The PDK used here is ASAP7 with modified .lib files: the timing, capacitance and power values were changed, while the .lef, .gds and wire RC files are unchanged. All results below are for the modified .lib, and differ from what the original PDK gives.

File: config.mk
export PLATFORM = asap7
export DESIGN_NAME = alu_result_uart_tx
export DESIGN_NICKNAME = d
export VERILOG_FILES = /design/src/rtl/alu_result_uart_tx.sv
export SDC_FILE = /design/constraint.sdc
export NUM_CORES = 1
export LEC_CHECK = 0
export BC_NLDM_LIB_FILES = /design/modified/asap7sc7p5t_AO_RVT_FF_nldm_211120.lib /design/modified/asap7sc7p5t_INVBUF_RVT_FF_nldm_220122.lib /design/modified/asap7sc7p5t_OA_RVT_FF_nldm_211120.lib /design/modified/asap7sc7p5t_SIMPLE_RVT_FF_nldm_211120.lib /design/modified/asap7sc7p5t_SEQ_RVT_FF_nldm_220123.lib
export BUFFER_PORTS_ARGS = -buffer_cell BUFx2_ASAP7_75t_R
export CAP_MARGIN = 20
export CORE_ASPECT_RATIO = 1.5
export CORE_UTILIZATION = 48
export CORNER = BC
export CTS_BUF_LIST = BUFx8_ASAP7_75t_R
export CTS_CLUSTER_SIZE = 24
export DETAILED_ROUTE_END_ITERATION = 6
export GPL_ROUTABILITY_DRIVEN = 0
export HOLD_SLACK_MARGIN = 3.0
export PLACE_DENSITY = 0.77
export SYNTH_ARGS = -nofsm -noshare
export SYNTH_HDL_FRONTEND = slang
export SYNTH_SLANG_ARGS = --single-unit
File: constraint.sdc
# times in ps, capacitances in fF
create_clock -name clock -period 370 [get_ports clock]
set_input_delay 37 -clock clock [delete_from_list [all_inputs] [get_ports clock]]
set_output_delay 37 -clock clock [all_outputs]
set_load 5 [all_outputs]
File: src/rtl/alu_result_uart_tx.sv
`default_nettype none
// ============================================================================
// Module   : alu_result_uart_tx
// Function : Sends the captured ALU result byte and a flag byte
//            (bit0 = carry, bit1 = zero) as two back-to-back 8N1 UART frames.
// Revision : 1.0 - initial release
// ============================================================================
module alu_result_uart_tx #(
  parameter int NB_DATA      = 8,
  parameter int CLKS_PER_BIT = 868,
  parameter int NB_BAUD_CNT  = $clog2(CLKS_PER_BIT)
) (
  input  logic               clock,
  input  logic               i_rst,
  input  logic               i_start,
  input  logic [NB_DATA-1:0] i_result,
  input  logic               i_zero,
  input  logic               i_carry,
  output logic               o_tx,
  output logic               o_busy,
  output logic               o_done
);

  localparam int NB_BIT_IDX = $clog2(NB_DATA);

  localparam logic [1:0] ST_IDLE  = 2'd0;
  localparam logic [1:0] ST_START = 2'd1;
  localparam logic [1:0] ST_DATA  = 2'd2;
  localparam logic [1:0] ST_STOP  = 2'd3;

  localparam logic [NB_BAUD_CNT-1:0] BAUD_LAST = NB_BAUD_CNT'(CLKS_PER_BIT - 1);
  localparam logic [NB_BIT_IDX-1:0]  BIT_LAST  = NB_BIT_IDX'(NB_DATA - 1);

  logic [1:0]             state, state_nxt;
  logic [NB_BAUD_CNT-1:0] baud_cnt, baud_cnt_nxt;
  logic [NB_BIT_IDX-1:0]  bit_idx, bit_idx_nxt;
  logic                   frame_idx, frame_idx_nxt;
  logic [NB_DATA-1:0]     byte0, byte0_nxt;
  logic [NB_DATA-1:0]     byte1, byte1_nxt;
  logic [NB_DATA-1:0]     next_byte;
  logic                   tx_nxt, busy_nxt, done_nxt;
  logic                   bit_end;

  assign bit_end = (baud_cnt == BAUD_LAST);

  // State, datapath and registered outputs; reset forces the line idle-high at once.
  always_ff @(posedge clock or posedge i_rst) begin
    if (i_rst) begin
      state     <= ST_IDLE;
      baud_cnt  <= '0;
      bit_idx   <= '0;
      frame_idx <= 1'b0;
      byte0     <= '0;
      byte1     <= '0;
      o_tx      <= 1'b1;
      o_busy    <= 1'b0;
      o_done    <= 1'b0;
    end else begin
      state     <= state_nxt;
      baud_cnt  <= baud_cnt_nxt;
      bit_idx   <= bit_idx_nxt;
      frame_idx <= frame_idx_nxt;
      byte0     <= byte0_nxt;
      byte1     <= byte1_nxt;
      o_tx      <= tx_nxt;
      o_busy    <= busy_nxt;
      o_done    <= done_nxt;
    end
  end

  // Next-state logic: bit timing, bit/frame sequencing and shadow capture.
  always_comb begin
    state_nxt     = state;
    bit_idx_nxt   = bit_idx;
    frame_idx_nxt = frame_idx;
    byte0_nxt     = byte0;
    byte1_nxt     = byte1;
    if (state == ST_IDLE || bit_end) begin
      baud_cnt_nxt = '0;
    end else begin
      baud_cnt_nxt = baud_cnt + NB_BAUD_CNT'(1);
    end
    case (state)
      ST_IDLE: begin
        if (i_start) begin
          state_nxt     = ST_START;
          byte0_nxt     = i_result;
          byte1_nxt     = {{(NB_DATA-2){1'b0}}, i_zero, i_carry};
          frame_idx_nxt = 1'b0;
          bit_idx_nxt   = '0;
        end
      end
      ST_START: begin
        if (bit_end) begin
          state_nxt   = ST_DATA;
          bit_idx_nxt = '0;
        end
      end
      ST_DATA: begin
        if (bit_end) begin
          if (bit_idx == BIT_LAST) begin
            state_nxt = ST_STOP;
          end else begin
            bit_idx_nxt = bit_idx + NB_BIT_IDX'(1);
          end
        end
      end
      ST_STOP: begin
        if (bit_end) begin
          if (!frame_idx) begin
            frame_idx_nxt = 1'b1;
            state_nxt     = ST_START;
          end else begin
            state_nxt = ST_IDLE;
          end
        end
      end
      default: state_nxt = ST_IDLE;
    endcase
  end

  // Output decode from the upcoming state so the line is driven straight from flops.
  always_comb begin
    next_byte = frame_idx_nxt ? byte1_nxt : byte0_nxt;
    case (state_nxt)
      ST_START: tx_nxt = 1'b0;
      ST_DATA:  tx_nxt = next_byte[bit_idx_nxt];
      default:  tx_nxt = 1'b1;
    endcase
    busy_nxt = (state_nxt != ST_IDLE);
    done_nxt = (state == ST_STOP) && (state_nxt == ST_IDLE);
  end

endmodule
`default_nettype wire

File: asap7_excerpts/config.mk
# Excerpt of asap7/config.mk
# The design's config.mk overrides what is set with ?=.
export DONT_USE_CELLS          = *x1p*_ASAP7* *xp*_ASAP7*
export DONT_USE_CELLS          += SDF* ICG*
export IO_PLACER_H             ?= M4
export IO_PLACER_V             ?= M5
export PLACE_DENSITY ?= 0.60
export MIN_ROUTING_LAYER       ?= M2
export MIN_CLK_ROUTING_LAYER   ?= M4
export MAX_ROUTING_LAYER       ?= M7
File: asap7_excerpts/tech.lef
# Excerpt of asap7/lef/asap7_tech_1x_201209.lef
LAYER M1
  TYPE ROUTING ;
  DIRECTION VERTICAL ;
  PITCH 0.036 ;
  WIDTH 0.018 ;
END M1
LAYER M2
  TYPE ROUTING ;
  DIRECTION HORIZONTAL ;
  WIDTH 0.018 ;
  PITCH 0.045 0.036 ;
END M2
LAYER M3
  TYPE ROUTING ;
  DIRECTION VERTICAL ;
  PITCH 0.036 ;
  WIDTH 0.018 ;
END M3
LAYER M4
  TYPE ROUTING ;
  DIRECTION HORIZONTAL ;
  PITCH 0.048 ;
  WIDTH 0.024 ;
END M4
LAYER M5
  TYPE ROUTING ;
  DIRECTION VERTICAL ;
  PITCH 0.048 ;
  WIDTH 0.024 ;
END M5
LAYER M6
  TYPE ROUTING ;
  DIRECTION HORIZONTAL ;
  PITCH 0.064 ;
  WIDTH 0.032 ;
END M6
LAYER M7
  TYPE ROUTING ;
  DIRECTION VERTICAL ;
  PITCH 0.064 ;
  WIDTH 0.032 ;
  TYPE ROUTING ;
  DIRECTION VERTICAL ;
END M7
# Excerpt of asap7/lef/asap7sc7p5t_28_R_1x_220121a.lef
SITE asap7sc7p5t
  CLASS CORE ;
  SIZE 0.054 BY 0.270 ;
END asap7sc7p5t
File: asap7_excerpts/setRC.tcl
# Excerpt of asap7/setRC.tcl
# kohm/um and fF/um, for estimates until the routed wires are extracted.
set_layer_rc -layer M2 -resistance 4.62311E-02 -capacitance 1.84542E-01
set_layer_rc -layer M3 -resistance 3.63251E-02 -capacitance 1.53955E-01
set_layer_rc -layer M4 -resistance 2.03083E-02 -capacitance 1.89434E-01
set_layer_rc -layer M5 -resistance 1.93005E-02 -capacitance 1.71593E-01
set_layer_rc -layer M6 -resistance 1.18619E-02 -capacitance 1.76146E-01
set_layer_rc -layer M7 -resistance 1.25311E-02 -capacitance 1.47030E-01
set_wire_rc -signal -resistance 3.23151E-02 -capacitance 1.73323E-01
set_wire_rc -clock -resistance 5.13971E-02 -capacitance 1.44549E-01
File: asap7_excerpts/modified/cells.lib
/* Modified .lib (not the original ASAP7 values) */
/* An excerpt, not the whole library; the values are the modified ones that the flow read. It holds,
   for a selection of cell families, the type with the most total area after synthesis (run 1). Some
   cells of the worst setup path after layout (run 1) are included. Some of that path's arcs have
   their delay table, with only the index points near the path's slews and loads. Of an arc's
   conditions, only those that set its delay on the path are kept. Further tables are examples, with
   their first few index points only. Units and nominal conditions, the same in each file, are given
   once. Other cells, attributes and tables are omitted. */
/* /design/modified/asap7sc7p5t_AO_RVT_FF_nldm_211120.lib (modified) */
library (asap7sc7p5t_AO_RVT_FF_nldm_211120) {
  delay_model : table_lookup;
  capacitive_load_unit (1,ff);
  leakage_power_unit : "1pW";
  time_unit : "1ps";
  voltage_unit : "1V";
  input_threshold_pct_fall : 50;
  input_threshold_pct_rise : 50;
  nom_voltage : 0.77;
  output_threshold_pct_fall : 50;
  output_threshold_pct_rise : 50;
  slew_lower_threshold_pct_fall : 10;
  slew_lower_threshold_pct_rise : 10;
  slew_upper_threshold_pct_fall : 90;
  slew_upper_threshold_pct_rise : 90;
  lu_table_template (delay_template_7x7_x1) {
    variable_1 : input_net_transition;
    variable_2 : total_output_net_capacitance;
  }
  power_lut_template (power_template_7x7_x1) {
    variable_1 : input_transition_time;
    variable_2 : total_output_net_capacitance;
  }
  cell (AO21x1_ASAP7_75t_R) {
    area : 0.08748;
    leakage_power () {
      value : 136.145;
    }
    pin (Y) {
      direction : output;
      function : "(A1 * A2) + (B)";
      internal_power () {
        related_pin : "B";
        when : "(!A1 * !A2)";
        rise_power (power_template_7x7_x1) {
          index_1 ("5, 10, 20");
          index_2 ("0.72, 1.44");
          values ( \
            "0.16816, 0.176071", \
            "0.160086, 0.166595", \
            "0.155358, 0.161259" \
          );
        }
      }
    }
    pin (A1) {
      direction : input;
      capacitance : 0.632408;
      rise_capacitance : 0.632408;
      fall_capacitance : 0.623829;
    }
    pin (A2) {
      direction : input;
      capacitance : 0.646856;
      rise_capacitance : 0.646856;
      fall_capacitance : 0.646681;
    }
    pin (B) {
      direction : input;
      capacitance : 0.647152;
      rise_capacitance : 0.639354;
      fall_capacitance : 0.647152;
    }
  }
  cell (AO221x1_ASAP7_75t_R) {
    area : 0.1458;
    pin (Y) {
      direction : output;
      function : "(A1 * A2) + (B1 * B2) + (C)";
      timing () {
        related_pin : "B2";
        timing_sense : positive_unate;
        timing_type : combinational;
        when : "(A1 * !A2 * B1 * !C)";
        cell_fall (delay_template_7x7_x1) {
          index_1 ("5, 10, 20");
          index_2 ("0.72, 1.44");
          values ( \
            "10.58, 11.9682", \
            "11.2334, 12.6233", \
            "12.8233, 14.2057" \
          );
        }
      }
    }
    pin (A1) {
      direction : input;
      capacitance : 0.534886;
      rise_capacitance : 0.527218;
      fall_capacitance : 0.534886;
    }
    pin (A2) {
      direction : input;
      capacitance : 0.500016;
      rise_capacitance : 0.497115;
      fall_capacitance : 0.500016;
    }
    pin (B1) {
      direction : input;
      capacitance : 0.581844;
      rise_capacitance : 0.581829;
      fall_capacitance : 0.581844;
    }
    pin (B2) {
      direction : input;
      capacitance : 0.548338;
      rise_capacitance : 0.548338;
      fall_capacitance : 0.543161;
    }
    pin (C) {
      direction : input;
      capacitance : 0.5451;
      rise_capacitance : 0.537222;
      fall_capacitance : 0.5451;
    }
  }
}
/* /design/modified/asap7sc7p5t_INVBUF_RVT_FF_nldm_220122.lib (modified) */
library (asap7sc7p5t_INVBUF_RVT_FF_nldm_211120) {
  lu_table_template (delay_template_7x7_x1) {
    variable_1 : input_net_transition;
    variable_2 : total_output_net_capacitance;
  }
  cell (BUFx2_ASAP7_75t_R) {
    area : 0.0729;
    leakage_power () {
      value : 92.1973;
    }
    pin (Y) {
      direction : output;
      function : "A";
    }
    pin (A) {
      direction : input;
      capacitance : 0.421241;
      rise_capacitance : 0.421241;
      fall_capacitance : 0.420995;
    }
  }
  cell (BUFx3_ASAP7_75t_R) {
    area : 0.08748;
    pin (Y) {
      direction : output;
      function : "A";
      timing () {
        related_pin : "A";
        timing_sense : positive_unate;
        timing_type : combinational;
        cell_rise (delay_template_7x7_x1) {
          index_1 ("40, 80");
          index_2 ("11.52, 23.04, 46.08");
          values ( \
            "17.6501, 23.7952, 36.0449", \
            "20.5474, 26.7294, 38.9819" \
          );
        }
      }
    }
    pin (A) {
      direction : input;
      capacitance : 0.506264;
      rise_capacitance : 0.506157;
      fall_capacitance : 0.506264;
    }
  }
  cell (INVx1_ASAP7_75t_R) {
    area : 0.04374;
    leakage_power () {
      value : 55.4475;
    }
    pin (Y) {
      direction : output;
      function : "!A";
    }
    pin (A) {
      direction : input;
      capacitance : 0.512787;
      rise_capacitance : 0.512759;
      fall_capacitance : 0.512787;
    }
  }
  cell (INVx4_ASAP7_75t_R) {
    area : 0.08748;
    pin (Y) {
      direction : output;
      function : "!A";
      timing () {
        related_pin : "A";
        timing_sense : negative_unate;
        timing_type : combinational;
        cell_fall (delay_template_7x7_x1) {
          index_1 ("5, 10, 20");
          index_2 ("11.52, 23.04, 46.08");
          values ( \
            "4.8346, 8.2136, 14.9421", \
            "5.6452, 9.04095, 15.7599", \
            "7.13995, 10.6137, 17.2899" \
          );
        }
      }
    }
    pin (A) {
      direction : input;
      capacitance : 1.94498;
      rise_capacitance : 1.94498;
      fall_capacitance : 1.94221;
    }
  }
}
/* /design/modified/asap7sc7p5t_OA_RVT_FF_nldm_211120.lib (modified) */
library (asap7sc7p5t_OA_RVT_FF_nldm_211120) {
  lu_table_template (delay_template_7x7_x1) {
    variable_1 : input_net_transition;
    variable_2 : total_output_net_capacitance;
  }
  cell (OA21x2_ASAP7_75t_R) {
    area : 0.10206;
    leakage_power () {
      value : 198.9;
    }
    pin (Y) {
      direction : output;
      function : "(A1 * B) + (A2 * B)";
      timing () {
        related_pin : "B";
        timing_sense : positive_unate;
        timing_type : combinational;
        when : "(A1 * A2)";
        cell_fall (delay_template_7x7_x1) {
          index_1 ("5, 10");
          index_2 ("1.44, 2.88");
          values ( \
            "7.48062, 8.73096", \
            "8.48112, 9.71598" \
          );
        }
      }
    }
    pin (A1) {
      direction : input;
      capacitance : 0.587439;
      rise_capacitance : 0.579614;
      fall_capacitance : 0.587439;
    }
    pin (A2) {
      direction : input;
      capacitance : 0.616065;
      rise_capacitance : 0.616065;
      fall_capacitance : 0.616;
    }
    pin (B) {
      direction : input;
      capacitance : 0.604505;
      rise_capacitance : 0.604505;
      fall_capacitance : 0.597789;
    }
  }
}
/* /design/modified/asap7sc7p5t_SIMPLE_RVT_FF_nldm_211120.lib (modified) */
library (asap7sc7p5t_SIMPLE_RVT_FF_nldm_250407) {
  lu_table_template (delay_template_7x7) {
    variable_1 : input_net_transition;
    variable_2 : total_output_net_capacitance;
  }
  power_lut_template (power_template_7x7) {
    variable_1 : input_transition_time;
    variable_2 : total_output_net_capacitance;
  }
  cell (AND3x1_ASAP7_75t_R) {
    area : 0.08748;
    cell_leakage_power : 68.9961;
    leakage_power () {
      value : 68.9961;
    }
    pin (Y) {
      direction : output;
      function : "(A * B * C)";
      timing () {
        related_pin : "B";
        timing_sense : positive_unate;
        timing_type : combinational;
        cell_rise (delay_template_7x7) {
          index_1 ("40, 80");
          index_2 ("11.52, 23.04, 46.08");
          values ( \
            "42.9486, 67.423, 116.261", \
            "46.3373, 70.9425, 119.797" \
          );
        }
      }
    }
    pin (A) {
      direction : input;
      capacitance : 0.594523;
      rise_capacitance : 0.593704;
      fall_capacitance : 0.594523;
    }
    pin (B) {
      direction : input;
      capacitance : 0.557327;
      rise_capacitance : 0.557327;
      fall_capacitance : 0.547161;
    }
    pin (C) {
      direction : input;
      capacitance : 0.587329;
      rise_capacitance : 0.587329;
      fall_capacitance : 0.576465;
    }
  }
  cell (NAND2x1_ASAP7_75t_R) {
    area : 0.08748;
    cell_leakage_power : 89.0878;
    leakage_power () {
      value : 89.0878;
    }
    pin (Y) {
      direction : output;
      function : "(!A) + (!B)";
      timing () {
        related_pin : "A";
        timing_sense : negative_unate;
        timing_type : combinational;
        cell_rise (delay_template_7x7) {
          index_1 ("5, 10");
          index_2 ("0.72, 1.44, 2.88");
          values ( \
            "7.44474, 9.36691, 13.1033", \
            "9.01822, 10.9519, 14.7137" \
          );
        }
      }
    }
    pin (A) {
      direction : input;
      capacitance : 0.776866;
      rise_capacitance : 0.776866;
      fall_capacitance : 0.752623;
    }
    pin (B) {
      direction : input;
      capacitance : 0.777996;
      rise_capacitance : 0.776837;
      fall_capacitance : 0.777996;
    }
  }
  cell (NOR2x1_ASAP7_75t_R) {
    area : 0.08748;
    cell_leakage_power : 41.7443;
    leakage_power () {
      value : 41.7443;
    }
    pin (Y) {
      direction : output;
      function : "(!A * !B)";
      timing () {
        related_pin : "A";
        timing_sense : negative_unate;
        timing_type : combinational;
        cell_rise (delay_template_7x7) {
          index_1 ("5, 10");
          index_2 ("0.72, 1.44, 2.88");
          values ( \
            "6.52121, 8.33682, 11.8879", \
            "7.69256, 9.56612, 13.135" \
          );
        }
      }
      internal_power () {
        related_pin : "B";
        rise_power (power_template_7x7) {
          index_1 ("5, 10");
          index_2 ("0.72, 1.44, 2.88");
          values ( \
            "0.775093, 0.793006, 0.807412", \
            "0.755178, 0.770033, 0.789609" \
          );
        }
      }
    }
    pin (A) {
      direction : input;
      capacitance : 0.926024;
      rise_capacitance : 0.894838;
      fall_capacitance : 0.926024;
    }
    pin (B) {
      direction : input;
      capacitance : 0.938561;
      rise_capacitance : 0.938561;
      fall_capacitance : 0.936895;
    }
  }
  cell (OR2x2_ASAP7_75t_R) {
    area : 0.08748;
    pin (Y) {
      direction : output;
      function : "(A) + (B)";
      timing () {
        related_pin : "B";
        timing_sense : positive_unate;
        timing_type : combinational;
        cell_fall (delay_template_7x7) {
          index_1 ("5, 10");
          index_2 ("1.44, 2.88");
          values ( \
            "12.98, 14.9378", \
            "14.1726, 16.1338" \
          );
        }
      }
    }
    pin (A) {
      direction : input;
      capacitance : 0.545413;
      rise_capacitance : 0.533435;
      fall_capacitance : 0.545413;
    }
    pin (B) {
      direction : input;
      capacitance : 0.54344;
      rise_capacitance : 0.54344;
      fall_capacitance : 0.542897;
    }
  }
  cell (OR3x1_ASAP7_75t_R) {
    area : 0.08748;
    cell_leakage_power : 85.1838;
    leakage_power () {
      value : 85.1838;
    }
    pin (Y) {
      direction : output;
      function : "(A) + (B) + (C)";
    }
    pin (A) {
      direction : input;
      capacitance : 0.62101;
      rise_capacitance : 0.62101;
      fall_capacitance : 0.619844;
    }
    pin (B) {
      direction : input;
      capacitance : 0.582528;
      rise_capacitance : 0.571387;
      fall_capacitance : 0.582528;
    }
    pin (C) {
      direction : input;
      capacitance : 0.613955;
      rise_capacitance : 0.601505;
      fall_capacitance : 0.613955;
    }
  }
  cell (TIEHIx1_ASAP7_75t_R) {
    area : 0.04374;
    cell_leakage_power : 1.17619;
    leakage_power () {
      value : 1.17619;
    }
    pin (H) {
      direction : output;
      function : "1";
    }
  }
  cell (XNOR2x2_ASAP7_75t_R) {
    area : 0.16038;
    cell_leakage_power : 118.861;
    leakage_power () {
      value : 118.861;
    }
    pin (Y) {
      direction : output;
      function : "(A * B) + (!A * !B)";
      timing () {
        related_pin : "A";
        timing_sense : non_unate;
        timing_type : combinational;
        cell_rise (delay_template_7x7) {
          index_1 ("5, 10");
          index_2 ("1.44, 2.88, 5.76");
          values ( \
            "16.5882, 18.4022, 21.6588", \
            "17.5126, 19.3308, 22.5842" \
          );
        }
      }
    }
    pin (A) {
      direction : input;
      capacitance : 1.04977;
      rise_capacitance : 1.04356;
      fall_capacitance : 1.04977;
    }
    pin (B) {
      direction : input;
      capacitance : 0.98391;
      rise_capacitance : 0.98391;
      fall_capacitance : 0.89067;
    }
  }
}
/* /design/modified/asap7sc7p5t_SEQ_RVT_FF_nldm_220123.lib (modified) */
library (asap7sc7p5t_SEQ_RVT_FF_nldm_220123) {
  lu_table_template (delay_template_7x7) {
    variable_1 : input_net_transition;
    variable_2 : total_output_net_capacitance;
  }
  power_lut_template (passive_power_template_7x1) {
    variable_1 : input_transition_time;
  }
  cell (DFFASRHQNx1_ASAP7_75t_R) {
    area : 0.37908;
    leakage_power () {
      value : 316.514;
    }
    pin (QN) {
      direction : output;
      function : "IQN";
      timing () {
        related_pin : "CLK";
        timing_sense : non_unate;
        timing_type : rising_edge;
        cell_rise (delay_template_7x7) {
          index_1 ("5, 10, 20");
          index_2 ("5.76, 11.52, 23.04");
          values ( \
            "48.1457, 62.3039, 88.7778", \
            "49.4581, 63.6481, 90.0652", \
            "51.7893, 65.974, 92.3915" \
          );
        }
      }
    }
    pin (CLK) {
      direction : input;
      capacitance : 0.483026;
      rise_capacitance : 0.483026;
      fall_capacitance : 0.48284;
      internal_power () {
        when : "(!D * !RESETN * !SETN * !QN)";
        rise_power (passive_power_template_7x1) {
          index_1 ("5, 10, 20");
          values ( \
            "0.38802, 0.382406, 0.376968" \
          );
        }
      }
    }
    pin (D) {
      direction : input;
      capacitance : 0.598492;
      rise_capacitance : 0.598492;
      fall_capacitance : 0.595691;
    }
    pin (RESETN) {
      direction : input;
      capacitance : 0.770793;
      rise_capacitance : 0.770793;
      fall_capacitance : 0.768291;
    }
    pin (SETN) {
      direction : input;
      capacitance : 1.11788;
      rise_capacitance : 1.11563;
      fall_capacitance : 1.11788;
    }
    ff (IQN,IQNN) {
      clear : "!SETN";
      clocked_on : "CLK";
      next_state : "!D";
      preset : "!RESETN";
    }
  }
}
(results with the modified .lib)
### After elaboration in Yosys (flattened, before gate mapping)

Cells that the tools add are included.

* reductions and logical operators: 5
* equal/unequal tests: 7
* order comparisons: 1
* multiplexer cells: 24
* add/subtract/negate cells: 2

Operator list (number)
* 8-bit two-way mux: 5
* 3-bit two-way mux: 4
* 10-bit by 1-bit adder with 10-bit output, second input constant: 1
* 10-bit == test, second input constant: 1
* 10-bit two-way mux: 1
* 2-bit two-way mux: 5
* 3-bit one-hot mux with 3 select lines: 1
* 2-bit one-hot mux with 4 select lines: 1
* 2-bit == test, second input constant: 3
* 2-bit by 1-bit == test with 1-bit output, second input constant: 2
* 2-bit logical NOT: 2
* 3-bit by 4-bit less-than comparator with 1-bit output, second input constant: 1
* 1-bit two-way mux: 4
* 1-bit one-hot mux with 2 select lines: 2
* 3-bit by 1-bit adder with 3-bit output, second input constant: 1
* 1-bit binary-select mux with 3-bit select: 1
* 3-bit == test, second input constant: 1
* 2-bit nonzero test: 1
* 1-bit logical AND: 1
* 1-bit logical OR: 1

* flip-flop bits (word level): 35
* bits of input ports: 13
* word-level logic and storage cells: 48
* output and inout bits: 3

### Logic depth before layout (Yosys ltp)

Gate-level depths: netlist (run 1).

* word-level depth: 7
* gate-level depth with buffers: 11
* depth with buffers taken out: 10

### Least setup slack after synthesis (run 1)

Ideal clock, no wire load.

* path kind: register to register
* start: register baud_cnt[0]
* end: register o_tx
* setup slack: 175.5 ps
* arrival time: 190.4 ps
* library setup time: 4.1 ps
* cell stages (with the launch flop): 11
* data required time: 365.9 ps
* buffers on the path: 0
* period minus slack after synthesis: 194.5 ps
* cells stage by stage: DFFASRHQNx1 -> OR2x2 -> OR5x1 -> OR4x1 -> AND2x4 -> INVx4 -> NAND2x1 -> OA211x2 -> OR3x1 -> OA31x2 -> AO221x1

* word-level cells in the longest chain between the ends: 7
* elaborated cells between the ends (all ways): 16
* those cells by class: eq/ne: 3; mux: 13

RTL lines
* start, declared: RTL line 35 `logic [NB_BAUD_CNT-1:0] baud_cnt, baud_cnt_nxt;`
* start signal, assigned: RTL line 60 `baud_cnt <= baud_cnt_nxt;`
* 10-bit == test *: RTL line 44 `assign bit_end = (baud_cnt == BAUD_LAST);`
* 1-bit two-way mux: RTL line 109 `if (bit_end) begin`
* 1-bit one-hot mux with 2 select lines: RTL line 83 `case (state)`
* 8-bit two-way mux: RTL line 124 `next_byte = frame_idx_nxt ? byte1_nxt : byte0_nxt;`
* 1-bit binary-select mux with 3-bit select: RTL line 127 `ST_DATA: tx_nxt = next_byte[bit_idx_nxt];`
* 1-bit two-way mux (implied by the code): RTL line 127
* 1-bit one-hot mux with 2 select lines *: RTL line 125 `case (state_nxt)`
* via tx_nxt: RTL line 41 `logic tx_nxt, busy_nxt, done_nxt;`
* end signal, assigned: RTL line 65 `o_tx <= tx_nxt;`
* end, declared: RTL line 19 `output logic o_tx,`

Mark *: on every way through the listed nets, which the timed path passes. The rest lies on a longest branch. The select of a mux whose other input is x is not followed.

### Final worst setup path (run 1)

* start: register state[1]
* end: register o_tx

* word-level cells in the longest chain between the ends: 6
* elaborated cells between the ends (all ways): 20
* those cells by class: eq/ne: 5; mux: 14; reduce/logical: 1

RTL lines
* start, declared: RTL line 34 `logic [1:0] state, state_nxt;`
* start signal, assigned: RTL line 59 `state <= state_nxt;`
* 2-bit == test or 2-bit logical NOT (tied branches): RTL line 83
* 1-bit one-hot mux with 2 select lines or 8-bit two-way mux (tied branches): RTL line 83
* 8-bit two-way mux: RTL line 124
* 1-bit binary-select mux with 3-bit select: RTL line 127
* 1-bit two-way mux (implied by the code): RTL line 127
* 1-bit one-hot mux with 2 select lines *: RTL line 125
* via tx_nxt: RTL line 41

Marks and branches as above.

### Cells and area after synthesis (run 1), for the excerpt's cell types

Cells by type
* DFFASRHQNx1: number 35, area 13.268 µm²
* NOR2x1: number 23, area 2.012 µm²
* AO21x1: number 12, area 1.050 µm²
* NAND2x1: number 11, area 0.962 µm²
* OR3x1: number 9, area 0.787 µm²
* AND3x1: number 8, area 0.700 µm²
* INVx1: number 16, area 0.700 µm²
* OR2x2: number 7, area 0.612 µm²
* BUFx2: number 7, area 0.510 µm²
* OA21x2: number 5, area 0.510 µm²
* XNOR2x2: number 3, area 0.481 µm²
* AO221x1: number 1, area 0.146 µm²
* BUFx3: number 1, area 0.087 µm²
* INVx4: number 1, area 0.087 µm²
* TIEHIx1: number 1, area 0.044 µm²
* types not in the excerpt (14): number 35, area 4.695 µm²
* all cells: number 175, area 26.652 µm²

### Slew, load and delay along the final worst setup path (run 1)

Extracted parasitics: loads include the wires, and delays are computed at the effective capacitance, not at the whole load.

* path kind: register to register
* clock arrival at the launching flip-flop: 20.6 ps

Arcs
* DFFASRHQNx1: pins CLK to QN, edges rise to rise, wire delay to the input 0.0 ps, input slew 7.0 ps, load capacitance 9.26 fF, cell delay 56.7 ps
* AND3x1: pins B to Y, edges rise to rise, wire delay to the input 1.4 ps, input slew 57.1 ps, load capacitance 12.57 fF, cell delay 45.9 ps
* BUFx3: pins A to Y, edges rise to rise, wire delay to the input 0.9 ps, input slew 66.4 ps, load capacitance 17.59 fF, cell delay 20.2 ps
* OR2x2: pins B to Y, edges rise to rise, wire delay to the input 1.0 ps, input slew 26.2 ps, load capacitance 2.45 fF, cell delay 16.4 ps
* AND2x4: pins A to Y, edges rise to rise, wire delay to the input 0.2 ps, input slew 9.0 ps, load capacitance 3.80 fF, cell delay 12.6 ps
* INVx4: pins A to Y, edges rise to fall, wire delay to the input 0.3 ps, input slew 8.3 ps, load capacitance 12.00 fF, cell delay 4.7 ps
* OR2x2: pins B to Y, edges fall to fall, wire delay to the input 0.8 ps, input slew 9.7 ps, load capacitance 0.45 fF, cell delay 12.7 ps
* OA211x2: pins B to Y, edges fall to fall, wire delay to the input 0.0 ps, input slew 4.4 ps, load capacitance 0.66 fF, cell delay 14.3 ps
* OR3x1: pins B to Y, edges fall to fall, wire delay to the input 0.1 ps, input slew 5.5 ps, load capacitance 0.78 fF, cell delay 15.6 ps
* OA21x2: pins B to Y, edges fall to fall, wire delay to the input 0.1 ps, input slew 7.0 ps, load capacitance 0.73 fF, cell delay 7.2 ps
* AO221x1: pins B2 to Y, edges fall to fall, wire delay to the input 0.1 ps, input slew 3.8 ps, load capacitance 0.68 fF, cell delay 10.3 ps

* arrival time: 242.1 ps
* data required time: 387.7 ps
* setup slack: 145.6 ps

(results with the modified .lib)
==> impl_metrics.ini, run 1 <==
[status]
status = complete, no violations

[clocking]
cts_inserted_buffers = 5
tritoncts = built
path_clk_slew_ps = 7
holdBufCountCts = 0
cts.repair.resized = 0
cts_sinks = 35
h-tree-depth = 2
cts_setup_buffers = 0
root_buffer = BUFx8
clockBufferDepth = 2
insertion_delay_ps = 21

[yosys]
synth_xor_area_share_pct = 2.407
yosysMostFrequentCell = DFFASRHQNx1
yosysWarnings = 1
syn_inst = 175
yosys-top-cells-area = DFFASRHQNx1, NOR2x1, AO21x1
synth_top_cells_by_count = DFFASRHQNx1, NOR2x1, INVx1
synth_top_area_share_pct = 49.78
ys_seq_area_share_pct = 49.78
ys_ff_latch = 35
async_reset_ff_share_pct = 100.0
syn-cell-area_um2 = 26.65
synthSimpleGateAreaFrac_pct = 24.23
syn_avg_cell_area_um2 = 0.1523
synth_ff_type = DFFASRHQNx1
synth_top_cell_by_area = DFFASRHQNx1
ys_types = 29
synth_comb_area_leader = simple AND/OR/NAND/NOR gates
synthAdderAreaFrac_pct = 0
synth_compound_area_share_pct = 17.67

[placement]
hpwl_um = 312.1
pre_cts_slack_ps = 145.9
io_buffers = 15
place_area_um2 = 30.50

[timing]
setup_viol_count_final = 0
slew_violations = 0
finalWorstSetupSlack_ps = 145.6
hold_viol = 0
finClkSkew_ps = 1.231
worst_pin_slew_ps = 106.2
slew_headroom_pct = 66.80
max_freq_mhz = 4456
final.setup.tns_ps = 0
fin_crit_ps = 224.4
grt_setup_unrepaired = no
min_period_over_period_pct = 60.65

[layout]
postLayoutCoreUtil_pct = 58.47
layout-drive-gt1-share_pct = 22.87
nNetsFinal = 236
fin_area_um2 = 31.51
antenna_cells = 0
area_growth_pct = 18.22

[grt]
grtUsageTotal_pct = 6.065
grt_pass1_vias = 1561
grt_first_pass_wirelength_um = 681
grt_max_degree = 36
grt_overflow = 0

[critical_path]
rr_worst_depth = 10
rrSetupSlack_ps = 146
critPathMaxFanout = 19
reg2reg_to = o_tx
cp-startpoint = state[1]
worstSetupStartpointType = register
critPathCaptureType = register
critPathArrivalTime_ps = 242
reg2reg_from = state[1]
crit_end = o_tx
worstPathRequired_ps = 388
timing.setup.critical_path_class = register to register

[floorplan]
fp-row-count = 33
die-height_um = 11.13
start_util_pct = 49.46
fp.dieW_um = 8.084
coreArea_um2 = 53.89
io_pins = 16
dieArea_um2 = 89.94

[routing]
wl_um = 408
ant_nets = 0
wl_per_cell_um = 1.412
dr.first_iter.drc_count = 37
firstDrtPassIters = 4
drc = 0
vias_per_cell = 5.464
route.vias.total = 1579

[job]
maxCapViolCount = 0

[power]
ir_drop_mv = 2.696
powerDensity_nw_per_um2 = 13490
power.total_uw = 424.9
cellLeakagePower_nw = 18.93

[worst_hold_path]
hold_class = input port to register
[routing by layer]
metal  routed length (µm)  vias up  track usage, %
M5                     20        0           2.735
M6                      0        0               0
M2                    133      880           11.09
M1                      -      644               -
M7                      0        -               0
M4                     20       16           2.276
M3                    234       39           13.40
[cells in the final DEF, fill, tap and decap left out, types with 6 or more instances in the layout]
master       count
AND3x1           8
AO21x1          12
AOI211x1         6
BUFx2           15
DFFASRHQNx1     35
INVx1           17
NAND2x1         11
NOR2x1          23
OR2x2            7
OR3x1            9
TIEHIx1         35
[cell type report]
cell class | instances | area, µm²
tie cells | 35 | 1.531
repair buffers | 16 | 1.181
flip-flops and latches | 35 | 13.27
clock buffers | 5 | 0.8748
multi-input cells | 113 | 11.81
fillers | 300 | 22.38
well taps | 66 | 1.925
inverters | 17 | 0.7873
clock inverters | 2 | 0.1312
[how the worst min path moves through the flow]
stage,from,endpoint,cells after the start
floorplan,byte0[0],byte0[0],2
global placement,byte0[0],byte0[0],2
detailed placement,byte0[0],byte0[0],2
CTS,i_result[3],byte0[3],2
global route,i_zero,byte1[1],2
finish,i_result[3],byte0[3],2
[where the power goes]
| part | switching, mW | internal (mW) | leakage, nW | total [mW] |
|---|---|---|---|---|
| clock | 0.0454 | 0.0690 | 0.945 | 0.114 |
| combinational | 0.0504 | 0.0671 | 11.7 | 0.118 |
| sequential | 0.0186 | 0.174 | 6.31 | 0.193 |
| total | 0.114 | 0.311 | 18.9 | 0.425 |
[flip-flops by register name (all words and copies together) (netlist names)]
register	cells
byte0	8
state	2
frame_idx	1
byte1	8
bit_idx	3
baud_cnt	10
o_busy	1
o_done	1
o_tx	1
[worst max-delay path: stages (launching register included)]
cell,delay (ps)
DFFASRHQNx1,57
AND3x1,46
BUFx3,20
OR2x2,16
AND2x4,13
INVx4,5
OR2x2,13
OA211x2,14
OR3x1,16
OA21x2,7
AO221x1,10
[metrics by stage]
step                      hold WS (ps)  cells
after floorplan                  33.07    209
after global placement           33.90    282
after detailed placement         33.85    282
after CTS                        21.75    289
after global routing             21.21    289
final                            21.75    289
[kinds of logic (layout without fill, tap and decap cells)]
| group | after synthesis | count (layout) |
|---|---|---|
| buffers and inverters | 26 | 40 |
| xor gates and xnor gates | 4 | 4 |
| other | 1 | 35 |
| AOI/OAI and AO/OA | 38 | 38 |
| DFF | 35 | 35 |
| and+or+nand+nor | 71 | 71 |
No activity file was read; power rests on OpenSTA's default activity.
==> run 2: changes to the inputs <==
- PLACE_DENSITY: 0.77 -> 0.8
- clock period: 370 -> 190 ps (I/O delays scaled with it)
(results with the modified .lib)
==> run 2 against run 1 <==
  * Clock skew is essentially flat
  * Power increased by 99%
  * Clock-buffer cell count did not move
  * Core utilization is 1.8 points higher
  * Sequential share of layout area down 1.3 points
  * Final cell count up 4.2%
  * Critical path depth decreased by 1
  * Clock power up 96%
  * Non-clock buffer count is 11 higher
  * Global-route usage grew 0.19 points
  * Critical path type unchanged
  * Critical endpoint unchanged
==> impl_metrics.ini, run 2 (synthesis gave the netlist of run 1 again) <==
[critical_path]
timing.setup.critical_path_class = register to register
reg2reg_from = baud_cnt[1]
reg2reg_to = o_tx
slowest_delay_ps = 34
critPathArrivalTime_ps = 199
crit_end = o_tx
rrSetupSlack_ps = 8
worstSetupStartpointType = register
cp_cell_sequence = OR2x2 -> OR5x1 -> BUFx3 -> OR2x2 -> OA211x2 -> OA211x2 -> OR3x1 -> OA31x2 -> AO221x1
cp_top_family = simple AND/OR/NAND/NOR gates
critPathSlowestCell = DFFASRHQNx1
worstPathRequired_ps = 207
cp-startpoint = baud_cnt[1]
crit_cells = 9
critPathCaptureType = register
rr_worst_depth = 9
critPathMaxFanout = 9
cp_num_buf_inv = 1

[routing]
ant_nets = 0
dr.first_iter.drc_count = 34
wl_um = 420
drc = 0
firstDrtPassIters = 2
vias_per_cell = 5.528
wl_per_cell_um = 1.395
route.vias.total = 1664

[clocking]
h-tree-depth = 2
cts_inserted_buffers = 5
root_buffer = BUFx8
cts_sinks = 35
holdBufCountCts = 0
cts_setup_buffers = 0
tritoncts = built
path_clk_slew_ps = 7
insertion_delay_ps = 21
clockBufferDepth = 2
cts.repair.resized = 0

[timing]
slew_violations = 0
grt_setup_unrepaired = no
max_freq_mhz = 5499
finalWorstSetupSlack_ps = 8.164
setup_viol_count_final = 0
hold_viol = 0
min_period_over_period_pct = 95.70
slew_headroom_pct = 79.79
worst_pin_slew_ps = 64.68
finClkSkew_ps = 1.245
fin_crit_ps = 181.8

[layout]
largest_reg_flops = 10
final_cell_mix = DFFASRHQNx1, TIEHIx1, NOR2x1
area_growth_pct = 21.94
layout-drive-gt1-share_pct = 26.38
antenna_cells = 0
regMostFlops = baud_cnt
fillerInstances = 281
nNetsFinal = 247
top_regs = baud_cnt (10), byte0 (8), byte1 (8)

[placement]
hpwl_um = 332
pre_cts_slack_ps = 10.00
io_buffers = 15

[floorplan]
start_util_pct = 49.46
coreArea_um2 = 53.89
io_pins = 16
die-height_um = 11.13
fp-row-count = 33
dieArea_um2 = 89.94
fp.dieW_um = 8.084

[power]
ir_drop_mv = 6.170
cellLeakagePower_nw = 20.31
powerDensity_nw_per_um2 = 25990
power.total_uw = 844.7

[grt]
grt_pass1_vias = 1649
grt_first_pass_wirelength_um = 706
grt_max_degree = 21
grtUsageTotal_pct = 6.258
grt_overflow = 0

[status]
status = complete, no violations

[job]
maxCapViolCount = 0

[worst_hold_path]
hold_class = input port to register
## run 2: changes by cell type in the layout (fill, tap and decap cells not counted), sizes merged
cell,previous run,this run
INV,19,20
BUF,21,32
## run 2: cell type report
cell class              instances  area (µm²)  area share, %
flip-flops and latches         35       13.27          40.83
multi-input cells             113       11.81          36.34
repair buffers                 27       2.143          6.595
well taps                      66       1.925          5.922
tie cells                      35       1.531          4.711
clock buffers                   5      0.8748          2.692
inverters                      17      0.7873          2.423
clock inverters                 3      0.1604         0.4935
## run 2: per-layer routing
metal	part of all wire (%)	up-vias	GRT usage, %	wire length, µm
M3	58	60	15.19	244
M5	4.5	0	2.543	19
M4	4.8	18	1.730	20
M7	0	-	0	0
M6	0	0	0	0
M1	-	667	-	-
M2	32	919	10.63	136
## run 2: worst min path at each step
stage                start  endpoint  slack, ps  cells past startpoint
2_1_floorplan  i_result[7]  byte0[7]         18                      1
3_3_place_gp   i_result[3]  byte0[3]         25                      2
3_5_place_dp   i_result[3]  byte0[3]         25                      2
4_1_cts        i_result[3]  byte0[3]          4                      2
5_1_grt        i_result[2]  byte0[2]          3                      2
6_report       i_result[3]  byte0[3]          4                      2
## run 2: where the power goes
group          total, mW  internal [mW]  switching, mW
Combinational      0.251          0.144          0.107
Clock              0.223          0.135         0.0885
Sequential         0.370          0.339         0.0308
## run 2: metrics by stage
step / area (µm²) / instances / utilization, % / TNS, ps / hold slack, ps
final: 32.50 / 301 / 60.31 / 0 / 3.663
after global routing: 32.50 / 301 / 60.31 / 0 / 3.356
after CTS: 32.50 / 301 / 60.31 / 0 / 3.700
after detailed placement: 31.46 / 293 / 58.39 / 0 / 25.36
after global placement: 31.46 / 293 / 58.39 / 0 / 25.39
after floorplan: 28.14 / 209 / - / -1.425 / 17.94
==> run 3: changes to the inputs <==
- PLACE_DENSITY: 0.8 -> 0.79
(results with the modified .lib)
==> run 3 against run 2 <==
  * Hold slack is essentially flat
  * Via count grew 1.6%
  * Critical path depth is the same
  * Core utilization grew 0.11 points
  * Flip-flop and latch count is the same
  * Register-to-register slack is essentially flat
  * Final cell count is the same
  * Combinational power is essentially flat
  * Clock-buffer cell count is the same
  * Wire length shrank 1.4%
  * Critical endpoint unchanged
  * Fmax shrank 0.37%
  * First-iteration DRC count shrank 47%
==> impl_metrics.ini, run 3 (synthesis gave the netlist of run 1 again) <==
[status]
status = complete, no violations

[floorplan]
start_util_pct = 49.46
io_pins = 16
fp-row-count = 33
coreArea_um2 = 53.89
fp.dieW_um = 8.084
die-height_um = 11.13
dieArea_um2 = 89.94

[layout]
multiInputGateArea_um2 = 11.81
largest_reg_flops = 10
fillerInstances = 298
final_cell_mix = DFFASRHQNx1, TIEHIx1, NOR2x1
area_growth_pct = 22.16
postLayoutCoreUtil_pct = 60.42
nNetsFinal = 247
final-instance-count-excl-fill = 301
layout-drive-gt1-share_pct = 27.23
register_area_um2 = 13.27
regMostFlops = baud_cnt
antenna_cells = 0
top_regs = baud_cnt (10), byte0 (8), byte1 (8)

[placement]
dpl.cell_count = 293
hpwl_um = 327.1
io_buffers = 15

[routing]
route.vias.total = 1690
firstDrtPassIters = 2
vias_per_cell = 5.615
drc = 0
ant_nets = 0
dr.first_iter.drc_count = 18
wl_um = 414
wl_per_cell_um = 1.375

[clocking]
clockBufferDepth = 2
path_clk_slew_ps = 8
cts_sinks = 35
cts_inserted_buffers = 5
h-tree-depth = 2
cts_setup_buffers = 0
cts.repair.resized = 0
root_buffer = BUFx8
tritoncts = built
insertion_delay_ps = 21
holdBufCountCts = 0

[power]
powerDensity_nw_per_um2 = 26150
p_clk_share_pct = 26.9
p_seq_share_pct = 43.6
ir_drop_mv = 6.110
cellLeakagePower_nw = 20.42
p_int_uw = 620.4
p_sw_uw = 231.0
combPwrFrac_pct = 29.5
p_sw_share_pct = 27.13

[timing]
max_freq_mhz = 5479
hold_viol = 0
min_period_over_period_pct = 96.06
slew_violations = 0
worst_pin_slew_ps = 61.88
fin_crit_ps = 182.5
slew_headroom_pct = 80.66
final.setup.tns_ps = 0
grt_setup_unrepaired = no
finClkSkew_ps = 1.265
setup_viol_count_final = 0

[critical_path]
crit_cells = 9
cp_cell_sequence = OR2x2 -> OR5x1 -> BUFx3 -> OR2x2 -> OA211x2 -> OA211x2 -> OR3x1 -> OA31x2 -> AO221x1
timing.setup.critical_path_class = register to register
critPathMaxFanout = 9
slowest_delay_ps = 35
critPathArrivalTime_ps = 200
rr_worst_depth = 9
critPathSlowestCell = DFFASRHQNx1
cp_top_family = simple AND/OR/NAND/NOR gates
worstSetupStartpointType = register
cp_num_buf_inv = 1
critPathCaptureType = register
worstPathRequired_ps = 207

[grt]
grt_pass1_vias = 1647
grtUsageTotal_pct = 6.035
grt_first_pass_wirelength_um = 689
grt_max_degree = 21
grt_overflow = 0

[worst_hold_path]
hold_depth = 2
hold_class = input port to register

[job]
maxCapViolCount = 0
[run 3: cell count changes in the layout (fill, tap and decap cells not counted)]
cell / previous run / this run
INVx1: 18 / 16
INVx2: 0 / 1
INVx4: 1 / 2
[run 3: metal layers]
layer | track usage, % | vias to the layer above | wire [µm]
M1 | - | 667 | -
M6 | 0 | 0 | 0
M5 | 2.543 | 0 | 18
M4 | 1.684 | 19 | 23
M2 | 10.40 | 946 | 129
M3 | 14.45 | 58 | 242
M7 | 0 | - | 0
[run 3: power by group through the flow]
| stage | clock network, mW | logic, mW | registers (mW) |
|---|---|---|---|
| 2_1_floorplan | 0 | 0.211 | 0.374 |
| 3_5_place_dp | 0 | 0.250 | 0.375 |
| 3_3_place_gp | 0 | 0.248 | 0.373 |
| 6_report | 0.229 | 0.251 | 0.371 |
| 5_1_grt | 0.241 | 0.263 | 0.374 |
| 4_1_cts | 0.235 | 0.252 | 0.371 |
[run 3: worst paths after layout]
| check | startpoint | end | slack (ps) |
|---|---|---|---|
| min reg2reg | byte0[0] | byte0[0] | 35 |
| min | i_result[2] | byte0[2] | 4 |
| max | baud_cnt[1] | o_tx | 7 |
| min in group asynchronous | i_rst | baud_cnt[1] | 7 |
| max in group asynchronous | i_rst | byte1[6] | 146 |
| max reg2reg | baud_cnt[1] | o_tx | 7 |
[run 3: area by class of cell]
type                            instances  area share, %
Tie cell                               35          4.702
Sequential cell                        35          40.75
Clock buffer                            5          2.687
Timing Repair Buffer                   27          6.583
Inverter                               17          2.418
Tap cell                               66          5.911
Clock inverter                          3         0.6717
Multi-Input combinational cell        113          36.27
[run 3: per-stage QoR]
| stage | total power [mW] | hold slack (ps) | area (µm²) | setup WS, ps |
|---|---|---|---|---|
| 3_5_place_dp | 0.6250 | 25.37 | 31.46 | 9.872 |
| 4_1_cts | 0.8574 | 3.590 | 32.56 | 8.666 |
| 6_report | 0.8514 | 3.657 | 32.56 | 7.492 |
| 5_1_grt | 0.8781 | 3.089 | 32.56 | 3.825 |
| 2_1_floorplan | 0.5845 | 17.94 | 28.14 | -1.425 |
| 3_3_place_gp | 0.6216 | 25.43 | 31.46 | 12.05 |
